File: config.mk
export PLATFORM = asap7
export DESIGN_NAME = join_number_flat
export DESIGN_NICKNAME = d
export VERILOG_FILES = /design/src/rtl/calc_pkg.sv /design/src/rtl/join_number_if.sv /design/src/rtl/mul10_add.sv /design/src/rtl/join_number.sv /design/src/flat_wrapper.sv
export SDC_FILE = /design/constraint.sdc
export NUM_CORES = 1
export LEC_CHECK = 0
export BUFFER_PORTS_ARGS = -buffer_cell BUFx2_ASAP7_75t_R
export CORE_ASPECT_RATIO = 1.2
export CORE_MARGIN = 2
export CORE_UTILIZATION = 40
export CORNER = TC
export DETAILED_ROUTE_END_ITERATION = 7
export PLACE_DENSITY_LB_ADDON = 0.3
export REMOVE_ABC_BUFFERS = 1
export SYNTH_ARGS = -nofsm -noshare
export SYNTH_HDL_FRONTEND = slang
export SYNTH_SLANG_ARGS = --single-unit
File: constraint.sdc
# times in ps, capacitances in fF
create_clock -name clk_i -period 1760 [get_ports clk_i]
set_input_delay 352 -clock clk_i [delete_from_list [all_inputs] [get_ports clk_i]]
set_output_delay 352 -clock clk_i [all_outputs]
set_load 3 [all_outputs]
File: src/rtl/calc_pkg.sv
// Shared calculator definitions: digit/number types, conversion constants
// and the state encoding of the BCD-to-binary joiner.
package calc_pkg;

    localparam int NUM_DIGITS = 4;
    localparam int DIGIT_W    = 4;
    localparam int NUMBER_W   = 14;
    localparam int DIGIT_MAX  = 9;

    typedef logic [3:0]  digit_t;
    typedef logic [13:0] number_t;

    typedef enum logic [1:0] {
        IDLE    = 2'd0,
        CONVERT = 2'd1,
        DONE    = 2'd2
    } join_state_e;

endpackage

File: src/rtl/join_number_if.sv
// Handshake bundle between keypad/display logic, the BCD joiner and the
// calculator datapath.
//   digits_i/valid_i/ready_o : BCD digit input channel ([3]=thousands)
//   number_o/error_o/valid_o/ready_i : binary result channel
// master = producer/consumer side, slave = the converter.
interface join_number_if #(
    parameter int NUM_DIGITS = calc_pkg::NUM_DIGITS,
    parameter int DIGIT_W    = calc_pkg::DIGIT_W,
    parameter int NUMBER_W   = calc_pkg::NUMBER_W
);
    logic [DIGIT_W-1:0]  digits_i [NUM_DIGITS];
    logic                valid_i;
    logic                ready_o;
    logic [NUMBER_W-1:0] number_o;
    logic                error_o;
    logic                valid_o;
    logic                ready_i;

    modport master (
        output digits_i, valid_i, ready_i,
        input  ready_o, number_o, error_o, valid_o
    );

    modport slave (
        input  digits_i, valid_i, ready_i,
        output ready_o, number_o, error_o, valid_o
    );
endinterface

File: src/rtl/mul10_add.sv
// Combinational decimal fold step: sum_o = acc_i*10 + digit_i, truncated
// to NUMBER_W. The x10 is built from two shifts so no multiplier is needed.
//   acc_i   : running binary value
//   digit_i : next decimal digit (unsigned)
//   sum_o   : folded value
module mul10_add #(
    parameter int NUMBER_W = calc_pkg::NUMBER_W,
    parameter int DIGIT_W  = calc_pkg::DIGIT_W
) (
    input  logic [NUMBER_W-1:0] acc_i,
    input  logic [DIGIT_W-1:0]  digit_i,
    output logic [NUMBER_W-1:0] sum_o
);

    assign sum_o = (acc_i << 2'd3) + (acc_i << 1'd1) + NUMBER_W'(digit_i);

endmodule

File: src/rtl/join_number.sv
// Sequential BCD-to-binary converter. Accepts NUM_DIGITS BCD digits over a
// valid/ready handshake, folds them most-significant first at one digit per
// cycle and presents the binary result plus an invalid-digit flag over a
// second valid/ready handshake.
//   clk_i  : clock, rising edge
//   rst_ni : asynchronous active-low reset
//   bus    : join_number_if.slave (digit input and result output channels)
module join_number #(
    parameter int NUM_DIGITS = calc_pkg::NUM_DIGITS,
    parameter int DIGIT_W    = calc_pkg::DIGIT_W,
    parameter int NUMBER_W   = calc_pkg::NUMBER_W
) (
    input  logic          clk_i,
    input  logic          rst_ni,
    join_number_if.slave  bus
);
    import calc_pkg::*;

    localparam int IDX_W = (NUM_DIGITS > 1) ? $clog2(NUM_DIGITS) : 1;
    localparam logic [IDX_W-1:0] IDX_LAST = IDX_W'(NUM_DIGITS - 1);

    join_state_e         state_r;
    join_state_e         state_next_s;
    logic [DIGIT_W-1:0]  digits_r [NUM_DIGITS];
    logic [NUMBER_W-1:0] acc_r;
    logic [NUMBER_W-1:0] acc_next_s;
    logic [NUMBER_W-1:0] number_r;
    logic [IDX_W-1:0]    idx_r;
    logic                error_r;
    logic                valid_r;
    logic                bad_digit_s;
    logic                accept_s;
    logic                last_digit_s;

    // Flag the incoming digit set if any digit lies outside 0..9
    always_comb begin
        bad_digit_s = 1'b0;
        for (int i = 0; i < NUM_DIGITS; i++) begin
            bad_digit_s = bad_digit_s | (bus.digits_i[i] > DIGIT_W'(DIGIT_MAX));
        end
    end

    assign accept_s     = bus.valid_i && (state_r == IDLE);
    assign last_digit_s = (idx_r == {IDX_W{1'b0}});

    mul10_add #(
        .NUMBER_W (NUMBER_W),
        .DIGIT_W  (DIGIT_W)
    ) u_mul10_add (
        .acc_i   (acc_r),
        .digit_i (digits_r[idx_r]),
        .sum_o   (acc_next_s)
    );

    // State register
    always_ff @(posedge clk_i or negedge rst_ni) begin
        if (!rst_ni) begin
            state_r <= IDLE;
        end else begin
            state_r <= state_next_s;
        end
    end

    // Next-state logic: an invalid digit skips straight to DONE
    always_comb begin
        state_next_s = state_r;
        case (state_r)
            IDLE: begin
                if (accept_s) begin
                    state_next_s = bad_digit_s ? DONE : CONVERT;
                end else begin
                    state_next_s = IDLE;
                end
            end
            CONVERT: begin
                if (last_digit_s) begin
                    state_next_s = DONE;
                end else begin
                    state_next_s = CONVERT;
                end
            end
            DONE: begin
                if (bus.ready_i) begin
                    state_next_s = IDLE;
                end else begin
                    state_next_s = DONE;
                end
            end
            default: state_next_s = IDLE;
        endcase
    end

    // Datapath: digit capture, accumulation and registered result outputs
    always_ff @(posedge clk_i or negedge rst_ni) begin
        if (!rst_ni) begin
            for (int i = 0; i < NUM_DIGITS; i++) begin
                digits_r[i] <= {DIGIT_W{1'b0}};
            end
            acc_r    <= {NUMBER_W{1'b0}};
            idx_r    <= {IDX_W{1'b0}};
            number_r <= {NUMBER_W{1'b0}};
            error_r  <= 1'b0;
            valid_r  <= 1'b0;
        end else begin
            case (state_r)
                IDLE: begin
                    if (accept_s) begin
                        digits_r <= bus.digits_i;
                        acc_r    <= {NUMBER_W{1'b0}};
                        idx_r    <= IDX_LAST;
                        error_r  <= bad_digit_s;
                        if (bad_digit_s) begin
                            number_r <= {NUMBER_W{1'b0}};
                            valid_r  <= 1'b1;
                        end
                    end
                end
                CONVERT: begin
                    acc_r <= acc_next_s;
                    if (last_digit_s) begin
                        number_r <= acc_next_s;
                        valid_r  <= 1'b1;
                    end else begin
                        idx_r <= idx_r - 1'b1;
                    end
                end
                DONE: begin
                    // number_r/error_r stay as they are; only valid drops
                    if (bus.ready_i) begin
                        valid_r <= 1'b0;
                    end
                end
                default: begin
                    valid_r <= 1'b0;
                end
            endcase
        end
    end

    assign bus.ready_o  = (state_r == IDLE);
    assign bus.number_o = number_r;
    assign bus.error_o  = error_r;
    assign bus.valid_o  = valid_r;

endmodule

File: src/flat_wrapper.sv
// flat-port wrapper written by rule: the top's interface ports become plain ports
module join_number_flat import calc_pkg::*;
#(
    parameter int NUM_DIGITS = calc_pkg::NUM_DIGITS,
    parameter int DIGIT_W    = calc_pkg::DIGIT_W,
    parameter int NUMBER_W   = calc_pkg::NUMBER_W
)
  (clk_i, rst_ni, bus_digits_i, bus_valid_i, bus_ready_i, bus_ready_o, bus_number_o, bus_error_o, bus_valid_o);
  join_number_if #(.NUM_DIGITS(NUM_DIGITS), .DIGIT_W(DIGIT_W), .NUMBER_W(NUMBER_W)) bus_i ();
  input  logic clk_i;
  input  logic rst_ni;
  input wire logic [$bits(bus_i.digits_i)-1:0] bus_digits_i;
  input wire logic [$bits(bus_i.valid_i)-1:0] bus_valid_i;
  input wire logic [$bits(bus_i.ready_i)-1:0] bus_ready_i;
  output wire logic [$bits(bus_i.ready_o)-1:0] bus_ready_o;
  output wire logic [$bits(bus_i.number_o)-1:0] bus_number_o;
  output wire logic [$bits(bus_i.error_o)-1:0] bus_error_o;
  output wire logic [$bits(bus_i.valid_o)-1:0] bus_valid_o;
  assign bus_i.digits_i = {>>{bus_digits_i}};
  assign bus_i.valid_i = bus_valid_i;
  assign bus_i.ready_i = bus_ready_i;
  assign bus_ready_o = bus_i.ready_o;
  assign bus_number_o = bus_i.number_o;
  assign bus_error_o = bus_i.error_o;
  assign bus_valid_o = bus_i.valid_o;
  join_number #(.NUM_DIGITS(NUM_DIGITS), .DIGIT_W(DIGIT_W), .NUMBER_W(NUMBER_W)) u_core (.clk_i(clk_i), .rst_ni(rst_ni), .bus(bus_i));
endmodule
==> impl_results.md, run 1 <==
* Status: finished, final reports clean
* Gr ovfl total at 0
* Die width at 14.1 um
* Vias in the first global route at 3071
* Pwr/cell area at 2590 nW/um2
* Hold Vio Cnt, Final at 0
* Dpl hpwl at 719 um
* Global placement routability congestion at between 0.5 and 0.6
* DIE AREA at 229 um2
* Synth Instances at 363
* Synth area leaders: DFFASRHQNx1 38%, AO21x1 6.7%, XNOR2x2 5.8%
* Worst Path Arrival at 727 ps
* # port buffers at 36
* DRT iter0 DRCs at 78
* CP max stage delay at 112 ps
* Critical Path Start: bus_valid_i
* Hold wc startpoint: u_core.bus.number_o[3]
* Row cnt at 44
* Iteration count of the initial detailed-routing pass at 4
* Worst reg2reg startpoint: u_core.idx_r[1]
* Yosys reg bits at 49
* Slew @ Worst Pin at 226 ps
* Ant diodes at 0
* Core area at 119 um2
* Via count at 3361
* Count of final setup violators at 0
* Worst Setup Slack, final at roughly 1100 ps
* Worst-path clk slew at 30 ps
* Crit end category: flip-flop
* Area growth, synth to finish at 13.2%
* Total Routing Usage GR at 4.88%
* Total negative slack at 0 ps
* Initial Utilization at about two fifths
* Period utilisation layout at 39.1%
* Proportion of layout cells with a drive suffix above 1 at 32.7%
* Crit-path slowest cell: AO32x1
* Routed len/inst at between 1.5 and 2 um
* CTS tree: built
* Achievable Freq at 1450 MHz
* Hold Path Class: reg2reg
* Max FO, Critical Path at 28
* Die H at about 16 um
* # Post-CTS Setup Buffers at 0
* Max-cap violations at 0
* Root buffer cell: BUFx4
* Cts bufs inserted at 5
* Worst IR Drop VDD at 742 uV
* Via/cell ratio at 6.44
* Pre-CTS setup slack at 1007 ps
* Mapped Area at 49.4 um2
* Required @ worst endpoint at 1799 ps
* Nets@finish at 456
* First-pass GRT wire length at 1500 um
* Antenna viol nets, final at 0
* Critical-path cell list: BUFx2 > AND3x1 > AO32x1 > INVx1 > OR3x1 > OAI21x1
* Crit path launch type: input pin
* Syn_area_per_cell at roughly 0.14 um2
* Worst skew pair latency at ~61 ps
* Seq/Total Area, Yosys at around 38%
* Yosys top cell by area: DFFASRHQNx1
* Leak at 0.0432 uW
* Cell family with most CP delay: simple AND/OR/NAND/NOR gates
* CTS Hold Bufs at 0
* Num Clock Sinks at 49
* Post-route minimum period at approximately 690 ps
* Buf+Inv Stages, Crit Path at 2
* RSZ-0062 raised after global routing: false
* Post-synth top area share at 37.6%
* Slew Limit Fails at 0
* IO Pins at 37
* Netlist cell types at 40
* CTS H-tree depth at 2
* Largest net degree at the start of global routing at 50
* Post-detailed-route DRC marker count at 0
* Layout Skew at 5.85 ps
* Critical path class: in2reg
* Cts repair resizes at 0
* Worst rel slew slack at between 20 and 30%
* Clock Path Buffers at 2
* DRT Wirelength at 917 um
* Yosys synthesis warning count at 1
-- cell families (layout without fill, tap and decap cells) --
family                   count (synthesis)  after routing  share of synthesized area, %
AND/OR/NAND/NOR                        105            105                          19.0
AO/OA/AOI/OAI                           99             99                          22.5
buffers and inverters                   70             93                          7.97
flip-flops                              49             49                          37.6
XOR/XNOR                                31             31                          10.2
adder cells (fa/ha/maj)                  8              8                          2.57
other                                    1             49                        0.0885
-- placed cells by master (no fill, tap or decap), drive strengths merged --
| master | n |
|---|---|
| OA22 | 2 |
| OR3 | 11 |
| AO32 | 10 |
| MAJ | 5 |
| OR4 | 5 |
| AND3 | 18 |
| OR2 | 7 |
| AOI21 | 1 |
| OA33 | 1 |
| OA211 | 13 |
| AO222 | 1 |
| OR5 | 1 |
| AO221 | 3 |
| AOI22 | 1 |
| AO22 | 1 |
| FA | 3 |
| AND2 | 20 |
| TIEHI | 49 |
| XNOR2 | 23 |
| OA21 | 16 |
| NAND2 | 15 |
| OAI21 | 4 |
| OAI22 | 4 |
| AO31 | 3 |
| OA221 | 1 |
| NOR2 | 26 |
| AO21 | 38 |
| INV | 51 |
| DFFASRHQN | 49 |
| BUF | 41 |
| AND4 | 2 |
| XOR2 | 8 |
| CKINVDC | 1 |
-- through the flow --
stage          total power, uW  instances  cell area, um2  hold WS, ps  util, %
3_5_place_dp               128        514            54.9         58.0     46.0
2_1_floorplan              115        390            49.7         54.8        -
3_3_place_gp               127        514            54.9         58.5     46.0
6_report                   145        522            55.9         56.8     46.9
5_1_grt                    151        522            55.9         58.4     46.9
4_1_cts                    145        522            55.9         56.6     46.9
-- registers in the layout (all words and copies together) (netlist names) --
signal and cells:
u_core.bus.error_o 1, u_core.bus.valid_o 1, u_core.state_r 2, u_core.idx_r 2, u_core.digits_r 16, u_core.bus.number_o 14
u_core.acc_r 13
-- final timing paths --
kind                                           end  slack [ps]  depth (start not counted)
setup reg to reg                  u_core.acc_r[12]        1104                         14
min in group asynchronous       u_core.digits_r[8]         327                          1
hold reg to reg             u_core.bus.number_o[3]          57                          1
hold / removal              u_core.bus.number_o[3]          57                          1
max in group asynchronous  u_core.bus.number_o[12]        1382                          1
setup / recovery            u_core.bus.number_o[7]        1071                          6
-- worst register-to-register path, delay by kind of cell, from the launching register on --
kind,cells,stage delay (ps)
compound gates,7,229
fa+ha+maj,3,196
flops,1,126
simple gates,3,80
buf+inv,1,10
-- Yosys cell counts, drive strengths merged --
cell type   n
DFFASRHQN  49
OA221       1
OR5         1
AND2       20
OR4         5
AOI21       1
OA21       16
AO21       38
NAND2      15
OR3        11
OA33        1
AO222       1
BUF        21
XNOR2      23
AO22        1
AO31        3
AND4        2
OR2         7
XOR2        8
OAI21       4
INV        49
NOR2       26
AO32       10
MAJ         5
AOI22       1
TIEHI       1
OAI22       4
AO221       3
OA211      13
FA          3
OA22        2
AND3       18
-- area by class of cell --
cell class                      instances  area [um2]
Clock buffer                            5       0.510
Clock inverter                          3       0.525
Fill cell                             633        63.4
Inverter                               49        2.14
Multi-Input combinational cell        243        26.8
Sequential cell                        49        18.6
Tap cell                               88        2.57
Tie cell                               49        2.14
Timing Repair Buffer                   36        2.62
-- power breakdown --
part / switching, uW / internal [uW]
clock: 12.0 / 6.29
combinational: 38.4 / 34.8
sequential: 12.9 / 40.1
total: 63.3 / 81.2
-- layer usage --
layer  GRT usage [%]  vias to the layer above  wire length [um]
M1                 -                     1299                 -
M7                 0                        -                 0
M2              10.3                     1917               334
M3              10.8                      126               505
M6                 0                        0                 0
M5             0.661                        0                13
M4              1.69                       19                63
(Power assumes the default switching activity.)
==> run 2, diff against run 1 <==
--- a/config.mk
+++ b/config.mk
@@ -5,6 +5,7 @@
 export SDC_FILE = /design/constraint.sdc
 export NUM_CORES = 1
 export LEC_CHECK = 0
+export ABC_AREA = 1
 export BUFFER_PORTS_ARGS = -buffer_cell BUFx2_ASAP7_75t_R
 export CORE_ASPECT_RATIO = 1.2
 export CORE_MARGIN = 2
==> constraint.sdc (replaced) <==
# times in ps, capacitances in fF
create_clock -name clk_i -period 600 [get_ports clk_i]
set_input_delay 120 -clock clk_i [delete_from_list [all_inputs] [get_ports clk_i]]
set_output_delay 120 -clock clk_i [all_outputs]
set_load 3 [all_outputs]
==> run 2 against run 1 <==
Against the previous run:
- combinational power grew to 3.6 times the previous value
- via count decreased by 6.6%
- hold slack got worse by 1.6 ps
- synthesized cell count up 0.28%
- power increased to 3.4 times the previous value
- core utilization grew 0.75 points
- sequential share of layout area increased by 0.60 points
- sequential power rose to 3.3 times the previous value
- largest power group unchanged
==> impl_results.md, run 2 <==
* Status: finished, final reports clean
* Vias in the first global route at 3043 (-0.91%)
* Top-count cell post-synth: INVx1
* Top reg by flops: u_core.digits_r
* Cts repair resizes at 0 (unchanged)
* Achievable Freq at ~1900 MHz
* First-pass GRT wire length at 1490 um (-1.1%)
* Max reg flops at 16 (unchanged)
* Worst Path Arrival at 578 ps (-150 ps)
* Gr ovfl total at 0 (unchanged)
* Syn_area_per_cell at 0.132 um2 (-2.7%)
* Cts bufs inserted at 5 (unchanged)
* Yosys reg bits at 49 (unchanged)
* Hold Vio Cnt, Final at 0 (unchanged)
* Grt M4 use at 1.60% (-0.085 points)
* Net load switching power at 228 uW (+260%)
* Root buffer cell: BUFx4
* Pwr/cell area at 9060 nW/um2 (+250%)
* M2 global-route usage at 9.56% (-0.70 points)
* Max-cap violations at 0 (unchanged)
* CTS H-tree depth at 2 (unchanged)
* Via count at 3138 (-6.6%)
* Post-place instance area at 53.8 um2 (-1.9%)
* Num Clock Sinks at 49 (unchanged)
* Crit path launch type: flip-flop
* P_int at 270 uW (+230%)
* Clock Path Buffers at 2 (unchanged)
* Dpl cells at 520 (+1.2%)
* Ys flop type: DFFASRHQNx1
* Total Routing Usage GR at 5.03% (+0.16 points)
* CTS tree: built
* Most common cell after layout, fill and taps aside: INVx1
* Sequential share of power at 35.0% (-1.7 points)
* Required @ worst endpoint at 642 ps (-1157 ps)
* Post-detailed-route DRC marker count at 0 (unchanged)
* IO Pins at 37 (unchanged)
* Post-synth top area share at 38.5% (+0.94 points)
* Worst rel slew slack at 32.4% (+2.8 points)
* # port buffers at 36 (unchanged)
* Die H at 16.0 um (-0.93%)
* Final Total Pwr at 498 uW (+240%)
* Ant diodes at 0 (unchanged)
* Mapped Area at 48.2 um2 (-2.4%)
* Critical path class: reg2reg
* Total negative slack at 0 ps (unchanged)
* Global placement routability congestion at 0.554 (+0.27%)
* Most frequent cells in the layout: 52 x INVx1, 49 x AO21x1, 49 x DFFASRHQNx1, 49 x TIEHIx1, 41 x NOR2x1
* Finished Cell Area at 54.9 um2 (-1.8%)
* Hold Path Class: reg2reg
* Area of the multi-input gates at 25.0 um2 (-7.0%)
* Antenna viol nets, final at 0 (unchanged)
* Logic pwr share at 53.1% (+2.4 points)
* Max FO, Critical Path at 9 (-68%)
* # Post-CTS Setup Buffers at 0 (unchanged)
* Synth area leaders: DFFASRHQNx1 39%, AO21x1 8.9%, NOR2x1 7.4%
* Fin cells at 528 (+1.1%)
* Worst IR Drop VDD at 4240 uV (+470%)
* Nets@finish at 464 (+1.8%)
* Post-synth top cells: 52 x INVx1, 49 x AO21x1, 49 x DFFASRHQNx1, 41 x NOR2x1, 24 x OAI21x1
* GRT Max-Usage Layer: M3
* GR M3 Demand/Resource at 11.6% (+0.80 points)
* DIE AREA at 225 um2 (-1.8%)
* DRT iter0 DRCs at 59 (-24%)
* Iteration count of the initial detailed-routing pass at 2 (-2)
* Layout Skew at 5.34 ps (-0.518 ps)
* Core area at 115 um2 (-3.3%)
* Count of final setup violators at 0 (unchanged)
* Worst-path clk slew at 32 ps (about the same)
* Seq/Total Area, Yosys at 38.5% (+0.94 points)
* Via/cell ratio at 5.94 (-7.7%)
* # fillers at 635 (+0.32%)
* Final Core Density at 47.6% (+0.75 points)
* Slew @ Worst Pin at 216 ps (-9.11 ps)
* Post-route minimum period at between 500 and 600 ps
* Clock share of power at 11.9% (-0.8 points)
* Routed len/inst at 1.72 um (-1.9%)
* Proportion of layout cells with a drive suffix above 1 at 23.1% (-9.6 points)
* RSZ-0062 raised after global routing: false
* Yosys synthesis warning count at 1 (unchanged)
* Worst skew pair latency at 61 ps (about the same)
* Storage cell area at 18.6 um2 (unchanged)
* Area growth, synth to finish at 14.0%
* Row cnt at 43 (-2.3%)
* Ys async rst share at 100% (unchanged)
* Yosys top cell by area: DFFASRHQNx1
* Synth Instances at 364 (+0.28%)
* Die width at 14.0 um (-0.88%)
* Dpl hpwl at 728 um (+1.2%)
* Slew Limit Fails at 0 (unchanged)
* Crit end category: flip-flop
* DRT Wirelength at 910 um (-0.76%)
* Switching share of power at 45.8% (+2.0 points)
* Netlist cell types at 32 (-20%)
* Largest net degree at the start of global routing at 50 (unchanged)
* Period utilisation layout at about nine tenths
* CTS Hold Bufs at 0 (unchanged)
* Leak at 0.0391 uW (-9.6%)
* Initial Utilization at 41.8% (+0.37 points)
## run 2: cell families after synthesis
group	Yosys count	share of synthesized area [%]
AO/OA/AOI/OAI	104	21.9
XOR/XNOR	19	6.44
adder cells (fa/ha/maj)	3	1.27
buffers and inverters	76	9.53
flip-flops	49	38.5
other	1	0.0908
AND/OR/NAND/NOR	112	22.2
## run 2: power by group through the flow
stage          clock network (uW)  logic, uW  registers (uW)
2_1_floorplan                   0        226             172
3_3_place_gp                    0        262             177
3_5_place_dp                    0        265             178
4_1_cts                      59.9        265             175
5_1_grt                      62.2        279             178
6_report                     59.1        264             174
## run 2: path summary, 6_finish.rpt
check                                         from                      end  slack [ps]  cells after the start
worst min-delay path            u_core.bus.error_o       u_core.bus.error_o          55                      1
max in group asynchronous                   rst_ni        u_core.state_r[1]         457                      1
min in group asynchronous                   rst_ni          u_core.acc_r[9]          94                      1
worst min register to register  u_core.bus.error_o       u_core.bus.error_o          55                      1
worst max register to register     u_core.idx_r[1]  u_core.bus.number_o[12]          65                     14
worst max-delay path               u_core.idx_r[1]  u_core.bus.number_o[12]          65                     14
## run 2: layout make-up
cell class | instances | area share [%]
flip-flops and latches | 49 | 33.8
clock buffers | 6 | 1.30
clock inverters | 2 | 0.717
inverters | 60 | 5.15
well taps | 86 | 4.56
repair buffers | 38 | 5.10
multi-input cells | 238 | 45.5
tie cells | 49 | 3.90
## run 2: routing by layer
| layer | wire length (um) | part of all wire [%] |
|---|---|---|
| M2 | 312 | 34 |
| M3 | 517 | 57 |
| M4 | 53 | 5.8 |
| M5 | 27 | 3.0 |
| M6 | 0 | 0 |
| M7 | 0 | 0 |
## run 2: per-stage QoR
step	worst slack (ps)	hold slack, ps
after global placement	75.7	56.9
after CTS	65.8	55.7
after global routing	45.0	57.3
after detailed placement	66.4	56.9
after floorplan	76.1	55.2
final	64.6	55.2
## run 2: critical path: stages, from the launching register on
cell and delay, ps:
DFFASRHQNx1 102, INVx2 30, AO21x1 29, AO21x1 22
AND2x2 22, FAx1 88, FAx1 73, NOR3x2 38
INVx1 17, AOI21x1 15, NAND2x1 21, NAND2x1 13
AOI21x1 14, NAND2x1 17, AOI21x1 14
==> run 3, diff against run 2 <==
--- a/config.mk
+++ b/config.mk
@@ -7,6 +7,8 @@
 export LEC_CHECK = 0
 export ABC_AREA = 1
 export BUFFER_PORTS_ARGS = -buffer_cell BUFx2_ASAP7_75t_R
+export CELL_PAD_IN_SITES_DETAIL_PLACEMENT = 1
+export CELL_PAD_IN_SITES_GLOBAL_PLACEMENT = 1
 export CORE_ASPECT_RATIO = 1.2
 export CORE_MARGIN = 2
 export CORE_UTILIZATION = 40
==> run 3 against run 2 <==
Against the previous run:
- non-clock buffer count unchanged
- largest cell class unchanged
- via count down 1.3%
- worst setup slack worse by 4.1 ps
- die area unchanged
- critical path type unchanged
- power down 0.69%
- clock power down 5.6%
- global-route usage up 0.36 points
- largest power group unchanged
- flip-flop and latch count unchanged
==> impl_results.md, run 3 (same netlist as run 2, synthesis figures left out) <==
* Status: finished, final reports clean
* Total negative slack at 0 ps (unchanged)
* Dpl cells at 520 (unchanged)
* Max reg flops at 16 (unchanged)
* # port buffers at 36 (unchanged)
* Hold Path Sink: u_core.bus.error_o
* IO Pins at 37 (unchanged)
* Worst rel slew slack at 30.6% (-1.7 points)
* CTS tree: built
* Pwr/cell area at 9010 nW/um2 (-0.56%)
* Most common cell after layout, fill and taps aside: INVx1
* Proportion of layout cells with a drive suffix above 1 at 23.1% (unchanged)
* Clock Path Buffers at 2 (unchanged)
* Reg2Reg Capture Point: u_core.bus.number_o[12]
* Via/cell ratio at 5.87 (-1.3%)
* Period utilisation layout at 89.9% (+0.69 points)
* Worst IR Drop VDD at 3920 uV (-7.4%)
* Antenna viol nets, final at 0 (unchanged)
* Cts repair resizes at 0 (unchanged)
* Crit-path slowest cell: DFFASRHQNx1
* # Post-CTS Setup Buffers at 0 (unchanged)
* DIE AREA at 225 um2 (unchanged)
* Cts bufs inserted at 5 (unchanged)
* DRT iter0 DRCs at 59 (unchanged)
* Max-cap violations at 0 (unchanged)
* R2R cell count at 14 (unchanged)
* Critical path class: reg2reg
* Gr ovfl total at 0 (unchanged)
* Die H at 16.0 um (unchanged)
* Area growth, synth to finish at 13.9%
* Core area at 115 um2 (unchanged)
* Via count at 3097 (-1.3%)
* Crit path launch type: flip-flop
* Max FO, Critical Path at 9 (unchanged)
* CP max stage delay at 103 ps (about the same)
* Vias in the first global route at 3260 (+7.1%)
* Root buffer cell: BUFx4
* Achievable Freq at 1850 MHz (-0.77%)
* Pre-CTS setup slack at 63.0 ps (-3.41 ps)
* Post-route minimum period at 539 ps (+4.14 ps)
* Initial Utilization at 41.8% (unchanged)
* CTS H-tree depth at 2 (unchanged)
* Post-detailed-route DRC marker count at 0 (unchanged)
* Hold Path Class: reg2reg
* Fin cells at 528 (unchanged)
* DRT Wirelength at 967 um (+6.3%)
* Die width at 14.0 um (unchanged)
* Ant diodes at 0 (unchanged)
* Worst reg2reg startpoint: u_core.idx_r[1]
* Row cnt at 43 (unchanged)
* Worst-path clk slew at 34 ps (+3 ps)
* # fillers at 819 (+29%)
* Global placement routability congestion at 0.543 (-2.0%)
* Iteration count of the initial detailed-routing pass at 2 (unchanged)
* Total Routing Usage GR at 5.40% (+0.36 points)
* Largest net degree at the start of global routing at 50 (unchanged)
* Routed len/inst at 1.83 um (+6.3%)
* Worst Setup Slack, final at 60.5 ps (-4.14 ps)
* First-pass GRT wire length at 1590 um (+6.9%)
* CTS Hold Bufs at 0 (unchanged)
* Crit end category: flip-flop
* Slew Limit Fails at 0 (unchanged)
* Hold wc startpoint: u_core.bus.error_o
* Final Core Density at 47.6% (-0.063 points)
* Worst skew pair latency at 62 ps (about the same)
* Hold Vio Cnt, Final at 0 (unchanged)
* Storage cell area at 18.6 um2 (unchanged)
* Count of final setup violators at 0 (unchanged)
* Required @ worst endpoint at 643 ps (about the same)
* Area of the multi-input gates at 25.0 um2 (unchanged)
* Worst Path Arrival at 582 ps (+5 ps)
* Nets@finish at 464 (unchanged)
* Leak at 0.0389 uW (-0.37%)
* Num Clock Sinks at 49 (unchanged)
* Slew @ Worst Pin at 222 ps (+5.55 ps)
* Dpl hpwl at 773 um (+6.2%)
* Most frequent cells in the layout: 52 x INVx1, 49 x AO21x1, 49 x DFFASRHQNx1, 49 x TIEHIx1, 41 x NOR2x1
* Layout Skew at 6.15 ps (+0.814 ps)
* RSZ-0062 raised after global routing: false
* Top reg by flops: u_core.digits_r
* Worst Hold Path Cells at 1 (unchanged)
* Critical-path cell list: INVx2 > AO21x1 > AO21x1 > AND2x2 > FAx1 > FAx1 > NOR3x2 > INVx1 > AOI21x1 > NAND2x1 > NAND2x1 > AOI21x1 > NAND2x1 > AOI21x1
* R2r setup slk at 61 ps (-4 ps)
-- run 3: cell count changes in the layout (fill, tap and decap cells not counted), sizes merged --
cell and change:
BUF -1, INV +1
-- run 3: worst max-delay path by stage --
stage / start / end / slack [ps] / cells after the start
finish: u_core.idx_r[1] / u_core.bus.number_o[12] / 61 / 14
global route: u_core.idx_r[1] / u_core.bus.number_o[12] / 42 / 14
CTS: u_core.idx_r[1] / u_core.bus.number_o[12] / 63 / 14
detailed placement: u_core.idx_r[1] / u_core.bus.number_o[12] / 63 / 14
global placement: u_core.idx_r[1] / u_core.bus.number_o[12] / 75 / 14
floorplan: u_core.idx_r[0] / u_core.bus.number_o[12] / 76 / 14
-- run 3: metrics by stage --
stage | power (uW) | hold WS, ps | instance area (um2)
after floorplan | 398 | 55.2 | 48.5
after global placement | 441 | 56.9 | 53.8
after detailed placement | 444 | 57.0 | 53.8
after CTS | 499 | 55.8 | 54.9
after global routing | 517 | 57.0 | 54.9
final | 494 | 54.9 | 54.9
-- run 3: metal layers --
layer / vias up / routed length (um) / part of all wire, % / track usage, %
M3: 74 / 565 / 58 / 13.0
M6: 0 / 0 / 0 / 0
M7: - / 0 / 0 / 0
M2: 1761 / 324 / 34 / 9.60
M1: 1238 / - / - / -
M5: 0 / 26 / 2.7 / 1.30
M4: 24 / 50 / 5.2 / 1.85
-- run 3: final cells by class --
cell class,count,area share [%]
Inverter,60,5.16
Timing Repair Buffer,38,5.10
Sequential cell,49,33.9
Multi-Input combinational cell,238,45.5
Tie cell,49,3.91
Clock buffer,5,0.930
Clock inverter,3,0.957
Tap cell,86,4.57
-- run 3: critical path, delay by kind of cell (launching register included) --
kind / cells / cell delay (ps)
and+or+nand+nor: 5 / 112
adders and majority gates: 2 / 161
AOI/OAI and AO/OA: 5 / 94
buffers and inverters: 2 / 48
DFF: 1 / 103
-- run 3: power breakdown --
group	total, uW	internal (uW)	leakage [uW]	switching, uW
combinational	264	114	0.0301	150
sequential	174	132	0.00783	42.5
clock	55.8	18.5	0.000978	37.3
total	494	264	0.0389	230
